===== src/rtl/uart_autobaud_pkg.sv =====
// Shared types and widths for the UART auto-baud controller.
package uart_autobaud_pkg;

    localparam int unsigned BAUD_W = 13;
    localparam int unsigned FRAC_W = 3;
    localparam int unsigned CNT_W  = 21;

    localparam logic [1:0] ERR_NONE     = 2'b00;
    localparam logic [1:0] ERR_TIMEOUT  = 2'b01;
    localparam logic [1:0] ERR_OVERFLOW = 2'b10;
    localparam logic [1:0] ERR_TOO_FAST = 2'b11;

    typedef enum logic [2:0] {
        StIdle,
        StArm,
        StWaitStart,
        StMeasure,
        StCompute,
        StLocked,
        StError
    } state_t;

endpackage


===== src/rtl/uart_rx_edge_sync.sv =====
// rx synchronizer with optional 3-tap majority filter (AUTOBAUD_GLITCH_FILTER_EN) and fall detect.
module uart_rx_edge_sync (
    input  logic clk,
    input  logic aresetn,
    input  logic rx,
    output logic rx_s,
    output logic fall
);

    logic [1:0] sync_q;
    logic       prev_q;

    always_ff @(posedge clk or negedge aresetn) begin
        if (!aresetn) begin
            sync_q <= 2'b11;
        end else begin
            sync_q <= {sync_q[0], rx};
        end
    end

`ifdef AUTOBAUD_GLITCH_FILTER_EN
    logic [1:0] tap_q;
    logic       filt_q;

    // Majority over the synced sample and two older taps: 2 clk delay on both edges.
    always_ff @(posedge clk or negedge aresetn) begin
        if (!aresetn) begin
            tap_q  <= 2'b11;
            filt_q <= 1'b1;
        end else begin
            tap_q  <= {tap_q[0], sync_q[1]};
            filt_q <= (sync_q[1] & tap_q[0]) | (sync_q[1] & tap_q[1]) | (tap_q[0] & tap_q[1]);
        end
    end

    assign rx_s = filt_q;
`else
    assign rx_s = sync_q[1];
`endif

    always_ff @(posedge clk or negedge aresetn) begin
        if (!aresetn) begin
            prev_q <= 1'b1;
        end else begin
            prev_q <= rx_s;
        end
    end

    assign fall = prev_q & ~rx_s;

endmodule


===== src/rtl/uart_autobaud_ctrl.sv =====
// Auto-baud measurement on a 0x55 sync char, or manual pass-through of the baud registers.
// Optional rx glitch filter enabled by defining AUTOBAUD_GLITCH_FILTER_EN.
module uart_autobaud_ctrl
    import uart_autobaud_pkg::*;
#(
    parameter logic [23:0] TIMEOUT  = 24'hFFFFFF,
    parameter int unsigned IDLE_MIN = 16
) (
    input  logic              clk,
    input  logic              aresetn,
    input  logic              rx,
    input  logic              auto_en,
    input  logic              start,
    input  logic [BAUD_W-1:0] baud_val_cfg,
    input  logic [FRAC_W-1:0] baud_frac_cfg,
    output logic [BAUD_W-1:0] baud_val,
    output logic [FRAC_W-1:0] baud_val_fraction,
    output logic              busy,
    output logic              locked,
    output logic              err,
    output logic [1:0]        err_code
);

    localparam logic [15:0] IDLE_LAST = 16'(IDLE_MIN - 1);

    state_t            state_q, state_d;
    logic [23:0]       timer_q, timer_d;
    logic [15:0]       idle_q, idle_d;
    logic [CNT_W-1:0]  n_q, n_d;
    logic [1:0]        edges_q, edges_d;
    logic [BAUD_W-1:0] baud_q, baud_d;
    logic [FRAC_W-1:0] frac_q, frac_d;
    logic              busy_q, busy_d;
    logic              locked_q, locked_d;
    logic              err_q, err_d;
    logic [1:0]        code_q, code_d;
    logic              rx_s;
    logic              fall;

    uart_rx_edge_sync u_edge_sync (
        .clk     (clk),
        .aresetn (aresetn),
        .rx      (rx),
        .rx_s    (rx_s),
        .fall    (fall)
    );

    always_comb begin
        state_d  = state_q;
        timer_d  = timer_q;
        idle_d   = idle_q;
        n_d      = n_q;
        edges_d  = edges_q;
        baud_d   = baud_q;
        frac_d   = frac_q;
        busy_d   = busy_q;
        locked_d = locked_q;
        err_d    = err_q;
        code_d   = code_q;

        if (!auto_en) begin
            state_d  = StIdle;
            baud_d   = baud_val_cfg;
            frac_d   = baud_frac_cfg;
            busy_d   = 1'b0;
            locked_d = 1'b0;
            err_d    = 1'b0;
            code_d   = ERR_NONE;
        end else begin
            case (state_q)
                StIdle, StLocked, StError: begin
                    if (start) begin
                        state_d  = StArm;
                        busy_d   = 1'b1;
                        locked_d = 1'b0;
                        err_d    = 1'b0;
                        code_d   = ERR_NONE;
                        timer_d  = '0;
                        idle_d   = '0;
                    end
                end
                StArm: begin
                    timer_d = timer_q + 24'd1;
                    if (timer_q == TIMEOUT) begin
                        state_d = StError;
                        busy_d  = 1'b0;
                        err_d   = 1'b1;
                        code_d  = ERR_TIMEOUT;
                    end else if (rx_s) begin
                        if (idle_q == IDLE_LAST) begin
                            state_d = StWaitStart;
                        end else begin
                            idle_d = idle_q + 16'd1;
                        end
                    end else begin
                        idle_d = '0;
                    end
                end
                StWaitStart: begin
                    timer_d = timer_q + 24'd1;
                    if (timer_q == TIMEOUT) begin
                        state_d = StError;
                        busy_d  = 1'b0;
                        err_d   = 1'b1;
                        code_d  = ERR_TIMEOUT;
                    end else if (fall) begin
                        n_d     = '0;
                        edges_d = '0;
                        state_d = StMeasure;
                    end
                end
                StMeasure: begin
                    // The 4th fall also counts its own cycle, so N spans exactly 8 bit periods.
                    n_d = n_q + 21'd1;
                    if (n_d[CNT_W-1]) begin
                        state_d = StError;
                        busy_d  = 1'b0;
                        err_d   = 1'b1;
                        code_d  = ERR_OVERFLOW;
                    end else if (fall) begin
                        if (edges_q == 2'd3) begin
                            state_d = StCompute;
                        end else begin
                            edges_d = edges_q + 2'd1;
                        end
                    end
                end
                StCompute: begin
                    if (n_q[19:7] == '0) begin
                        state_d = StError;
                        busy_d  = 1'b0;
                        err_d   = 1'b1;
                        code_d  = ERR_TOO_FAST;
                    end else begin
                        baud_d   = n_q[19:7] - 13'd1;
                        frac_d   = n_q[6:4];
                        locked_d = 1'b1;
                        busy_d   = 1'b0;
                        state_d  = StLocked;
                    end
                end
                default: state_d = StIdle;
            endcase
        end
    end

    always_ff @(posedge clk or negedge aresetn) begin
        if (!aresetn) begin
            state_q  <= StIdle;
            timer_q  <= '0;
            idle_q   <= '0;
            n_q      <= '0;
            edges_q  <= '0;
            baud_q   <= '0;
            frac_q   <= '0;
            busy_q   <= 1'b0;
            locked_q <= 1'b0;
            err_q    <= 1'b0;
            code_q   <= ERR_NONE;
        end else begin
            state_q  <= state_d;
            timer_q  <= timer_d;
            idle_q   <= idle_d;
            n_q      <= n_d;
            edges_q  <= edges_d;
            baud_q   <= baud_d;
            frac_q   <= frac_d;
            busy_q   <= busy_d;
            locked_q <= locked_d;
            err_q    <= err_d;
            code_q   <= code_d;
        end
    end

    assign baud_val          = baud_q;
    assign baud_val_fraction = frac_q;
    assign busy              = busy_q;
    assign locked            = locked_q;
    assign err               = err_q;
    assign err_code          = code_q;

endmodule


===== config.mk =====
export PLATFORM = ihp-sg13g2
export DESIGN_NAME = uart_autobaud_ctrl
export DESIGN_NICKNAME = d
export VERILOG_FILES = /design/src/rtl/uart_autobaud_pkg.sv /design/src/rtl/uart_rx_edge_sync.sv /design/src/rtl/uart_autobaud_ctrl.sv
export SDC_FILE = /design/constraint.sdc
export NUM_CORES = 1
export LEC_CHECK = 0
export ABC_AREA = 1
export BUFFER_PORTS_ARGS = -buffer_cell sg13g2_buf_2
export CAP_MARGIN = 15
export CORE_MARGIN = 20
export CORE_UTILIZATION = 35
export CTS_BUF_LIST = sg13g2_buf_8
export CTS_CLUSTER_DIAMETER = 100
export DETAILED_ROUTE_END_ITERATION = 10
export PLACE_DENSITY = 0.51
export SETUP_SLACK_MARGIN = 0.3
export SLEW_MARGIN = 20
export SYNTH_ARGS = -nofsm -noshare
export SYNTH_HDL_FRONTEND = slang
export SYNTH_SLANG_ARGS = --single-unit

===== constraint.sdc =====
create_clock -name clk -period 2.67 [get_ports clk]
set_clock_uncertainty 0.2 [all_clocks]
set_input_delay 0.267 -clock clk [delete_from_list [all_inputs] [get_ports clk]]
set_output_delay 0.267 -clock clk [all_outputs]
set_load 0.01 [all_outputs]

## Word level (Yosys, flattened, before mapping)

Cells that the tools add are included.

- Output and inout port bits: 21
- Input bits: 21
- Register bits after elaboration: 90
- Logic and storage cells: 121

- Add/subtract/negate cells: 5
- Reductions and logical operators: 16
- Mux-type cells: 54
- Equality and inequality tests: 31
- Bitwise operators: 2

Operators by type and width:

| cell | count |
|---|---|
| 2-to-1 mux 16 bit | 4 |
| one-hot mux 24 bit (2 select lines) | 1 |
| 2-to-1 mux 21 bit | 2 |
| one-hot mux 21 bit (2 select lines) | 1 |
| 2-to-1 mux 13 bit | 3 |
| 2-to-1 mux 3 bit | 13 |
| one-hot mux 16 bit (2 select lines) | 1 |
| adder 24 x 1 -> 24 bit, second input constant | 1 |
| == test 24 bit, second input constant | 1 |
| 2-to-1 mux 24 bit | 1 |
| 2-to-1 mux 2 bit | 11 |
| adder 21 x 1 -> 21 bit, second input constant | 1 |
| adder 16 x 1 -> 16 bit, second input constant | 1 |
| == test 16 x 4 -> 1 bit, second input constant | 1 |
| inequality test 2 bit, second input constant | 8 |
| inequality test 4 bit, second input constant | 4 |
| inequality test 3 bit, second input constant | 5 |
| one-hot mux 3 bit (5 select lines) | 1 |
| zero test 13 bit | 1 |
| subtractor 13 x 1 -> 13 bit, second input constant | 1 |
| 2-to-1 mux 1 bit | 11 |
| AND reduction 5 bit | 2 |
| == test 3 bit, second input constant | 3 |
| one-hot mux 1 bit (4 select lines) | 2 |
| other kinds (23) | 28 |

## Logic depth before layout (Yosys ltp)

Gate-level depths: netlist of run 1.

- Depth after elaboration: 6
- Gate-level depth with buffers: 22
- Mapped depth without buffers: 22

## By module

Synthesis of run 1 repeated with hierarchy kept, for this count alone.

- Cells, all modules: 584
- Area total of the unflattened synthesis: 8440.4 um^2

By module, submodules not included:

| module | instances | cells an instance | seq. area each (um^2) | area an instance (um^2) |
|---|---|---|---|---|
| uart_autobaud_ctrl | 1 | 578 | 4262.0 | 8266.3 |
| uart_rx_edge_sync | 1 | 6 | 147.0 | 174.2 |

## Least setup slack after synthesis of run 1

No wires, ideal clock.

- Path kind: register to register
- Start point: register n_q[0]
- End point: register state_q[0]
- Data required time: 2.352 ns
- Period minus slack after synthesis: 2.044 ns
- Buffers on the path: 0
- Library setup time: 0.118 ns
- Arrival time: 1.726 ns
- Cell stages (with the launch flop): 15
- Slack: 0.626 ns
- Cells stage by stage: dfrbpq_1 > nand2_2 > nor3_2 > nand4_1 > nor3_2 > nand4_1 > nor3_2 > nand3_1 > nor3_2 > nand3_1 > nand2_1 > nand4_1 > nand2_2 > nand2_1 > nand2_1

- Word-level cells in the longest chain between the ends: 4
- Elaborated cells between the ends (all ways): 7
- Classes of those cells: add/sub (1); eq/ne (2); mux (3); reduce/logical (1)

RTL lines:

| element | line | text |
|---|---|---|
| from (decl) | uart_autobaud_ctrl.sv:29 | `logic [CNT_W-1:0] n_q, n_d;` |
| from (signal assigned) | uart_autobaud_ctrl.sv:164 | `n_q <= n_d;` |
| adder 21 x 1 -> 21 bit * | uart_autobaud_ctrl.sv:114 | `n_d = n_q + 21'd1;` |
| 2-to-1 mux 3 bit | uart_autobaud_ctrl.sv:115 | `if (n_d[CNT_W-1]) begin` |
| one-hot mux 3 bit (5 select lines) | uart_autobaud_ctrl.sv:70 | `case (state_q)` |
| 2-to-1 mux 3 bit | uart_autobaud_ctrl.sv:61 | `if (!auto_en) begin` |
| to (signal assigned) | uart_autobaud_ctrl.sv:149 | `state_q <= StIdle;` |
| to (signal assigned) | uart_autobaud_ctrl.sv:161 | `state_q <= state_d;` |
| to (decl) | uart_autobaud_ctrl.sv:26 | `state_t state_q, state_d;` |

Mark *: on every way between the ends. The rest lies on a longest branch, timed or not.
A chain may end at the register's enable or synchronous reset.

## Final worst setup path of run 1

- Start point: register n_q[1]
- End point: register edges_q[0]

- Word-level cells in the longest chain between the ends: 3

RTL lines:

| element | line | text |
|---|---|---|
| adder 21 x 1 -> 21 bit | uart_autobaud_ctrl.sv:114 |  |
| inequality test 2 bit (no line) | -- |  |
| AND reduction 7 bit (no line) | -- |  |
| to (signal assigned) | uart_autobaud_ctrl.sv:165 | `edges_q <= edges_d;` |
| to (decl) | uart_autobaud_ctrl.sv:30 | `logic [1:0] edges_q, edges_d;` |

Every way passes these cells.

==> results of run 1 <==
-- power groups by stage --
| stage | Sequential (mW) | Clock [mW] | Combinational [mW] |
|---|---|---|---|
| after global placement | 2.26 | 0 | 0.777 |
| after floorplan | 2.25 | 0 | 0.524 |
| final | 2.25 | 0.816 | 0.919 |
| after CTS | 2.25 | 0.842 | 0.799 |
| after detailed placement | 2.26 | 0 | 0.786 |
| after global routing | 2.27 | 0.888 | 1.04 |
-- cell usage after synthesis, types with 3 or more instances --
cell type   n  area (um2)
buf_1       9        65.3
nor4_1      5        54.4
a21oi_1    51         463
o21ai_1    47         426
nand4_1    10         109
nor2b_1    16         145
dfrbpq_1   90        4410
nand2_1    85         617
inv_1      96         523
a21o_1     11         140
nand3_1    32         290
buf_2       3        27.2
nor3_2      4        65.3
a22oi_1     5        54.2
nor3_1     34         308
nor2_1     82         595
nand2_2     3        32.7
nand2b_1    5        45.4
nor2_2      3        32.7
-- worst max path at each step --
stage                 from              endpoint  slack, ns  cells after the start
finish              n_q[1]            edges_q[0]       0.30                     16
global placement    n_q[7]           baud_val[7]       0.22                     22
detailed placement  n_q[0]            state_q[0]       0.21                     14
global route        n_q[1]            state_q[0]       0.14                     17
CTS                 n_q[7]  baud_val_fraction[2]       0.30                     22
floorplan           n_q[0]            state_q[0]       0.63                     14
-- routing by layer --
metal / wire length (um) / global-route usage, %
Metal5: 0 / 0
Metal4: 346 / 0
Metal3: 7900 / 10.1
Metal2: 8000 / 12.3
-- what timing repair did --
item | CTS | global route
setup endpoints to repair | 27 | 59
hold buffers | 2 | 0
resized for setup | 7 | 30
setup buffers | 5 | 32
endpoints found under the hold margin | 2 | 0
pin swaps | 3 | 23
-- metrics by stage --
step | cells | hold WS (ns) | instance area [um2] | power (mW) | setup slack (ns)
global route | 728 | 0.0506 | 9990 | 4.20 | 0.140
CTS | 696 | 0.0356 | 9610 | 3.89 | 0.305
global placement | 666 | -0.0133 | 9060 | 3.04 | 0.220
detailed placement | 666 | -0.0152 | 9060 | 3.05 | 0.214
finish | 728 | 0.0443 | 9990 | 3.99 | 0.297
floorplan | 603 | -0.0164 | 8570 | 2.78 | 0.626
-- layout make-up --
cell class / count / area share, %
clock buffers: 17 / 4.02
repair buffers: 117 / 10.1
flip-flops and latches: 90 / 44.2
clock inverters: 6 / 0.327
multi-input cells: 402 / 36.1
inverters: 96 / 5.27
-- logic make-up after synthesis --
| kind of cell | Yosys count |
|---|---|
| flops | 90 |
| compound gates | 116 |
| xor+xnor | 2 |
| simple gates | 284 |
| buf+inv | 111 |
-- critical path, cell delays in order (launching register included) --
cell	delay, ns
dfrbpq_2	0.19
nand2_2	0.07
nor3_2	0.15
nand4_1	0.11
buf_2	0.12
nor3_2	0.12
nand4_1	0.17
nor3_2	0.14
nand3_1	0.16
nor3_2	0.18
buf_2	0.13
nand2_2	0.06
nand2_2	0.05
nand2_2	0.06
nand2_2	0.03
nand3_1	0.16
o21ai_1	0.13
-- registers in the layout (all words and copies together) (netlist names) --
| name | count |
|---|---|
| err | 1 |
| err_code | 2 |
| u_edge_sync.prev_q | 1 |
| edges_q | 2 |
| baud_val_fraction | 3 |
| baud_val | 13 |
| idle_q | 16 |
| locked | 1 |
| u_edge_sync.sync_q | 2 |
| state_q | 3 |
| busy | 1 |
| timer_q | 24 |
| n_q | 21 |
-- placed cells by master, fill, tap and decap left out --
cell type / instances
inv_1: 100
dfrbpq_1: 87
nor2_1: 74
nand2_1: 72
buf_1: 63
a21oi_1: 51
buf_2: 48
o21ai_1: 47
nor3_1: 32
nand3_1: 32
buf_8: 20
nand2_2: 16
nor2b_1: 16
nor2_2: 11
a21o_1: 11
nand4_1: 10
nor3_2: 6
nand2b_1: 5
a22oi_1: 5
nor4_1: 3
dfrbpq_2: 3
inv_2: 2
nor4_2: 2
and2_1: 2
xnor2_1: 2
dlygate4sd3_1: 2
a21oi_2: 1
nand3b_1: 1
nor2b_2: 1
or2_1: 1
a221oi_1: 1
buf_4: 1
==> impl_metrics.toml, run 1 <==
[worst_setup_path]
worst-setup-path-type = "flip-flop to flip-flop"
r2r-start = "n_q[1]"
cp-end-kind = "flip-flop"
worstPathMaxFanout = 4
cp.arrival_ns = 2.27
r2r_slack_ns = 0.30
required_ns = 2.56
cp-start-kind = "flip-flop"
r2r_cells = 16
r2r-end = "edges_q[0]"

[drt]
via_per_inst = 5.85
drtIter0Drc = 153
num_vias = 4258
drtPass1Iterations = 4
drc = 0
wirelength_mm = 16.3
final_antenna_net_count = 0
wl_per_cell_um = 22.3

[clock_network]
clock_path_buffers = 2
htreeDepth = 4
clockRootBuffer = "buf_8"
clkLatencyLatePin_ns = 0.23
clkSinkCount = 90
path_clk_slew_ns = 0.03
cts_made_buffers = 17
cts_tree = "built"

[finish]
filler_cell_count = 1510
area_delta_synth_final_pct = 16.6
nets = 745
regArea_um2 = 4410
final_util_pct = 42.3
multi_input_area_um2 = 3600
num_antenna_cells = 0
drive_gt1_share_pct = 15.2

[power]
p_leak_nw = 883
power_density_nw_per_um2 = 399
switching_share_pct = 25.1
vdd_drop_max_mv = 23.3
intPower_mw = 2.98
p_switching_mw = 1.00
p_comb_share_pct = 23.0
pwr-share-clk_pct = 20.5
p_seq_share_pct = 56.5

[global_routing]
grt_remaining_overflow = 0
grt_max_degree = 17
antenna_found_initial = 0
grt_pass1_wl_mm = 25.2
grt_pass1_vias = 4268
track_usage_pct = 5.55

[die]
initial_core_util_pct = 36.3
row_count = 40
dieArea_um2 = 38600
tapCellCount = 0
top_level_ports = 42
core-area_um2 = 23600
die_h_um = 196
fp.dieW_um = 196

[min_path]
whs_path_depth = 0
min_from = "u_edge_sync.sync_q[1]"
hold_class = "flip-flop to flip-flop"
whs_endpoint = "u_edge_sync.prev_q"

[synthesis]
netlist_area_um2 = 8570
synth_xor_area_share_pct = 0.339
syn_area_per_cell_um2 = 14.2
ys.flop_type = "dfrbpq_1"
synth-seq-cells = 90
yosysWarnings = 1
synth_simple_gate_area_share_pct = 27.4
syn_inst = 603
yosys-mux-area-fraction_pct = 0
seq_area_frac_synth_pct = 51.5
synth_comb_area_leader = "simple AND/OR/NAND/NOR gates"
synth_compound_area_share_pct = 13.0
ys_types = 28
synth_nets = 624

[timing]
fmax_mhz = 421
maxSlewHeadroom_pct = 88.9
drv_slew = 0
tns_ns = 0
worst_pin_slew_ns = 0.278
min_period_ns = 2.37
hold_viol = 0
finalSetupViolCount = 0
rsz0062_at_grt = "true"
drv_fanout = 1
finalCritPeriodShare_pct = 88.9

[run_status]
outcome = "finished with violations"
failed_checks = "max-fanout violations"

[placed_design]
dp_hpwl_mm = 12.3
io_buffers = 41
gp_congestion = 0.478

[flow_run]
drv_cap = 0
(Power assumes the default switching activity.)
==> run 2, diff against run 1 <==
--- a/config.mk
+++ b/config.mk
@@ -18,4 +18,5 @@
 export SLEW_MARGIN = 20
 export SYNTH_ARGS = -nofsm -noshare
 export SYNTH_HDL_FRONTEND = slang
+export SYNTH_HIERARCHICAL = 1
 export SYNTH_SLANG_ARGS = --single-unit
==> run 2 against run 1 <==
Effect of this change: the run still ends with max-fanout violations unresolved; worst hold slack worse by 0.019 ns; flip-flop and latch count unchanged; combinational power down 11%; via count down 3.1%; register-to-register slack better by 0.11 ns; core utilization about the same; power down 1.9%; largest cell class unchanged.
==> impl_metrics.toml, run 2 <==
[run_status]
outcome = "finished with violations"
failed_checks = "max-fanout violations"

[synthesis]
synth_most_common_cell = "nor2_1"
ys.flop_type = "dfrbpq_1"
yosys-top-cells-count = "nor2_1, dfrbpq_1, inv_1"
synth.area.top_cells = "dfrbpq_1, nor2_1, inv_1, nand2_1, nor3_1"
synth_nets = 605
yosys.area.top_type = "dfrbpq_1"
syn_inst = 584
ys_types = 25
syn_area_per_cell_um2 = 14.5
seq_area_frac_synth_pct = 52.2
synth-seq-cells = 90
yosysWarnings = 4
netlist_area_um2 = 8440
synthDominantCellAreaShare_pct = 52.2

[finish]
fin_cells = 713
nets = 730
largest_reg_flops = 24
final_common_cell = "inv_1"
num_antenna_cells = 0
drive_gt1_share_pct = 14.0
multi_input_area_um2 = 3470
area_delta_synth_final_pct = 17.5
final_util_pct = 42.3
regArea_um2 = 4410
top_regs = "timer_q (24), n_q (21), idle_q (16)"
layout_common_cells = "inv_1, nor2_1, dfrbpq_1, nand2_1, buf_1"
fin_area_um2 = 9920
filler_cell_count = 1487
top_register = "timer_q"

[drt]
drtPass1Iterations = 4
wl_metal2_mm = 7.98
wirelength_mm = 16.0
metal4_length_um = 188
drc = 0
drtIter0Drc = 190
num_vias = 4124
top_layer_used = "Metal4"
final_antenna_net_count = 0
wl_per_cell_um = 22.4
via_per_inst = 5.78
metal3WireLength_mm = 7.78

[global_routing]
grt_remaining_overflow = 0
grt_pass1_wl_mm = 25.2
track_usage_pct = 5.69
grt_pass1_vias = 4291
antenna_found_initial = 0
grt_max_degree = 17

[timing]
finalSetupViolCount = 0
hold_ws_ns = 0.0257
maxSlewHeadroom_pct = 88.8
finalCritPeriodShare_pct = 84.9
hold_viol = 0
rsz0062_at_grt = "true"
tns_ns = 0
min_period_ns = 2.27
drv_fanout = 1
fmax_mhz = 441
worst_pin_slew_ns = 0.282
drv_slew = 0

[min_path]
min_from = "baud_val_cfg[4]"
hold_class = "primary input to flip-flop"

[worst_setup_path]
cp-start-kind = "flip-flop"
worstPathMaxFanout = 5
cp-end-kind = "flip-flop"
r2r-start = "n_q[0]"
cp.arrival_ns = 2.19
crit_start = "n_q[0]"
worst-setup-path-type = "flip-flop to flip-flop"
required_ns = 2.59

[power]
p_leak_nw = 883
power_density_nw_per_um2 = 394
vdd_drop_max_mv = 12.4

[placed_design]
gp_congestion = 0.532
dp_hpwl_mm = 12.0
dpl.cell_count = 650
dpl-instance-area_um2 = 9000
io_buffers = 41

[clock_network]
clkLatencyLatePin_ns = 0.24
cts_made_buffers = 17
clockRootBuffer = "buf_8"
clock_path_buffers = 2
clkSinkCount = 90
cts_tree = "built"
htreeDepth = 4
path_clk_slew_ns = 0.03

[die]
top_level_ports = 42
fp.dieW_um = 195
core-area_um2 = 23400
initial_core_util_pct = 36.0
die_h_um = 195
tapCellCount = 0
dieArea_um2 = 38100
row_count = 40

[flow_run]
drv_cap = 0
[run 2: kinds of logic (layout without fill, tap and decap cells)]
logic type                after synthesis  after routing  share of synthesized area [%]
buffers and inverters                 104            233                           7.16
xor gates and xnor gates                4              4                          0.688
AOI/OAI and AO/OA                      94             94                           10.3
DFF                                    90             90                           52.2
and+or+nand+nor                       292            292                           29.6
[run 2: per-layer routing]
| layer | vias to the layer above | global-route usage [%] |
|---|---|---|
| Metal1 | 2240 | - |
| Metal2 | 1841 | 12.8 |
| Metal3 | 43 | 10.2 |
| Metal4 | 0 | 0 |
| Metal5 | - | 0 |
[run 2: path summary, 6_finish.rpt]
path	to	slack, ns	cells past startpoint
worst min register to register	u_edge_sync/prev_q	0.04	0
worst max-delay path	err_code[1]	0.40	16
max in group asynchronous	baud_val[3]	1.46	4
worst min-delay path	baud_val[4]	0.03	3
worst max register to register	err_code[1]	0.40	16
min in group asynchronous	idle_q[15]	0.05	1
[run 2: area by class of cell]
cell class	count	share of cell area (%)
clock inverter	6	0.329
clock buffer	17	4.04
timing repair buffer	118	10.9
sequential	90	44.5
multi-input combinational	390	35.0
inverter	92	5.22
[run 2: repair_timing]
item / in CTS / in global routing
hold buffers: 12 / 2
hold endpoints to repair: 12 / 2
gates resized for setup: 0 / 17
pin swaps: 2 / 13
setup endpoints to repair: 10 / 61
setup buffers: 2 / 24
[run 2: critical path: stages, from the launching register on]
cell,delay (ns)
dfrbpq_2,0.20
nand2_2,0.07
nor3_2,0.14
nand4_1,0.18
nor3_2,0.17
nand4_1,0.18
nor3_2,0.13
nand3_1,0.13
nor3_2,0.16
nand2_2,0.08
nand2_1,0.05
nand2_2,0.07
nand3_1,0.05
buf_4,0.10
nand3_1,0.12
nand2_1,0.07
nand2_1,0.04
[run 2: through the flow]
step	setup WS [ns]	total power, mW
2_1_floorplan	0.618	2.80
3_3_place_gp	0.256	3.05
3_5_place_dp	0.257	3.06
4_1_cts	0.319	3.91
5_1_grt	0.284	4.12
6_report	0.404	3.91
[run 2: where the power goes]
part	internal, mW	switching, mW	total (mW)
logic	0.293	0.523	0.816
registers	2.16	0.116	2.28
clock network	0.470	0.347	0.818
total	2.93	0.985	3.91
==> run 3, diff against run 2 <==
--- a/config.mk
+++ b/config.mk
@@ -13,7 +13,7 @@
 export CTS_BUF_LIST = sg13g2_buf_8
 export CTS_CLUSTER_DIAMETER = 100
 export DETAILED_ROUTE_END_ITERATION = 10
-export PLACE_DENSITY = 0.51
+export PLACE_DENSITY = 0.53
 export SETUP_SLACK_MARGIN = 0.3
 export SLEW_MARGIN = 20
 export SYNTH_ARGS = -nofsm -noshare
==> constraint.sdc (replaced) <==
create_clock -name clk -period 1.86 [get_ports clk]
set_clock_uncertainty 0.2 [all_clocks]
set_input_delay 0.186 -clock clk [delete_from_list [all_inputs] [get_ports clk]]
set_output_delay 0.186 -clock clk [all_outputs]
set_load 0.01 [all_outputs]
==> run 3 against run 2 <==
Effect of this change: the flow finishes with violations (negative hold slack, max-fanout violations, negative setup slack); final cell count grew 28%; global-route usage rose by 1.0 points; setup slack got worse by 0.70 ns; highest routed layer unchanged; largest power group unchanged.
==> impl_metrics.toml, run 3 (synthesized netlist as in run 2, its figures left out) <==
[die]
tapCellCount = 0
initial_core_util_pct = 36.0
die_h_um = 195
row_count = 40
top_level_ports = 42
fp.dieW_um = 195
dieArea_um2 = 38100
core-area_um2 = 23400

[drt]
drtIter0Drc = 208
num_vias = 4911
drtPass1Iterations = 4
metal4_length_um = 534
wirelength_mm = 19.3
final_antenna_net_count = 0
drc = 0
via_per_inst = 5.40
wl_metal2_mm = 10.3
wl_per_cell_um = 21.2
metal3WireLength_mm = 8.42

[finish]
area_delta_synth_final_pct = 46.9
layout_common_cells = "buf_1, inv_1, dfrbpq_1, buf_2, nor2_1"
fin_cells = 910
largest_reg_flops = 24
final_common_cell = "buf_1"
drive_gt1_share_pct = 31.2
nets = 918
top_register = "timer_q"
top_regs = "timer_q (24), n_q (21), idle_q (16)"
fin_area_um2 = 12400
num_antenna_cells = 0

[clock_network]
clock_path_buffers = 2
clkLatencyLatePin_ns = 0.24
clockRootBuffer = "buf_8"
path_clk_slew_ns = 0.03
cts_tree = "built"
htreeDepth = 4
cts_made_buffers = 17
clkSinkCount = 90

[worst_setup_path]
r2r-start = "n_q[0]"
cp-end-kind = "flip-flop"
required_ns = 1.78
max_stage_delay_ns = 0.19
critPathTopFamily = "buffers and inverters"
r2r_slack_ns = -0.29
cp-start-kind = "flip-flop"
path_cells = "nand2_2, nor3_2, nand4_1, nor3_2, nand4_1, buf_1, buf_1, buf_1, buf_1, buf_2, buf_1, buf_1, buf_1, buf_1, buf_1, buf_1, buf_1, a21oi_2, o21ai_1"
worst-setup-path-type = "flip-flop to flip-flop"
cp_slowest_cell = "dfrbpq_2"
critical_path_depth = 19
crit_path_end = "n_q[13]"
cp.arrival_ns = 2.07
r2r_cells = 19
r2r-end = "n_q[13]"
cp_common_cell = "buf_1"
path_buf_inv = 12
crit_start = "n_q[0]"
worstPathMaxFanout = 2

[timing]
hold_ws_ns = -0.00277
finalCritPeriodShare_pct = 116
worst_pin_slew_ns = 0.313
min_period_ns = 2.15
layout_setup_ws_ns = -0.295
finalSetupViolCount = 34
fmax_mhz = 464
drv_slew = 0
hold_viol = 1
maxSlewHeadroom_pct = 87.5
rsz0062_at_grt = "true"
drv_fanout = 1

[min_path]
hold_class = "flip-flop to flip-flop"

[global_routing]
grt_max_degree = 17
antenna_found_initial = 0
grt_remaining_overflow = 0
grt_pass1_wl_mm = 30.3
grt_pass1_vias = 5097
track_usage_pct = 6.71

[power]
vdd_drop_max_mv = 9.95
power_density_nw_per_um2 = 547
fin_total_pwr_mw = 6.79
p_leak_nw = 768

[flow_run]
drv_cap = 0

[placed_design]
gp_congestion = 0.533
io_buffers = 41
dpl-instance-area_um2 = 10000
dpl.cell_count = 731
dp_hpwl_mm = 13.0

[run_status]
outcome = "finished with violations"
failed_checks = "negative hold slack, max-fanout violations, negative setup slack"
## run 3: cell types whose count changed in the layout (fill, tap and decap cells not counted), moves of 12 or more
cell,previous run,this run
inv_2,3,15
nor3_1,44,14
a21oi_1,44,21
nor2_1,89,55
a21oi_2,0,23
buf_8,17,35
nor2_2,10,44
buf_1,55,196
buf_2,47,70
nand2_1,55,35
nor3_2,7,37
nand2_2,8,28
## run 3: how the worst min path moves through the flow
stage / from / endpoint / slack [ns] / cells after the start
floorplan: u_edge_sync/sync_q[0] / u_edge_sync/sync_q[1] / -0.02 / 0
global placement: u_edge_sync/sync_q[0] / u_edge_sync/sync_q[1] / -0.01 / 0
detailed placement: u_edge_sync/sync_q[0] / u_edge_sync/sync_q[1] / -0.008 / 0
CTS: u_edge_sync/sync_q[0] / u_edge_sync/sync_q[1] / 0.0008 / 0
global route: u_edge_sync/sync_q[0] / u_edge_sync/sync_q[1] / 0.007 / 0
finish: u_edge_sync/sync_q[0] / u_edge_sync/sync_q[1] / -0.003 / 0
## run 3: cell type report
| type | count | area (um2) |
|---|---|---|
| Fill cell | 1342 | 11000 |
| Sequential cell | 90 | 4430 |
| Multi-Input combinational cell | 390 | 4060 |
| Timing Repair Buffer | 306 | 2860 |
| Inverter | 92 | 568 |
| Clock buffer | 17 | 401 |
| Clock inverter | 15 | 81.6 |
## run 3: what timing repair did
item,CTS,global route
endpoints found under the hold margin,18,0
hold buffers,18,0
setup endpoints to repair,82,86
pin swaps,44,21
resized for setup,70,62
setup buffers,107,22
## run 3: report_power, final
group / total (mW) / switching (mW) / internal, mW
Combinational: 2.31 / 1.20 / 1.12
Sequential: 3.27 / 0.156 / 3.11
Clock: 1.21 / 0.516 / 0.690
## run 3: metrics by stage
stage	setup slack [ns]	utilization [%]	hold WS [ns]	TNS [ns]
after floorplan	-0.168	-	-0.0164	-1.29
after global placement	-0.110	42.6	-0.0112	-0.808
after detailed placement	-0.171	42.6	-0.00817	-4.15
after CTS	-0.172	50.9	0.000840	-2.04
after global routing	-0.438	52.9	0.00658	-12.48
final	-0.295	52.9	-0.00277	-3.61
## run 3: worst reg2reg max path: cells and delay by family (launching register included)
family          cells  stage delay [ns]
buf+inv            12             0.86
simple gates        5             0.64
flops               1             0.19
compound gates      2             0.14
## run 3: per-layer routing
layer	GRT usage, %	up-vias	part of all wire (%)
Metal5	0	-	0
Metal4	0.0580	0	2.8
Metal2	16.2	2193	54
Metal1	-	2628	-
Metal3	11.1	90	44
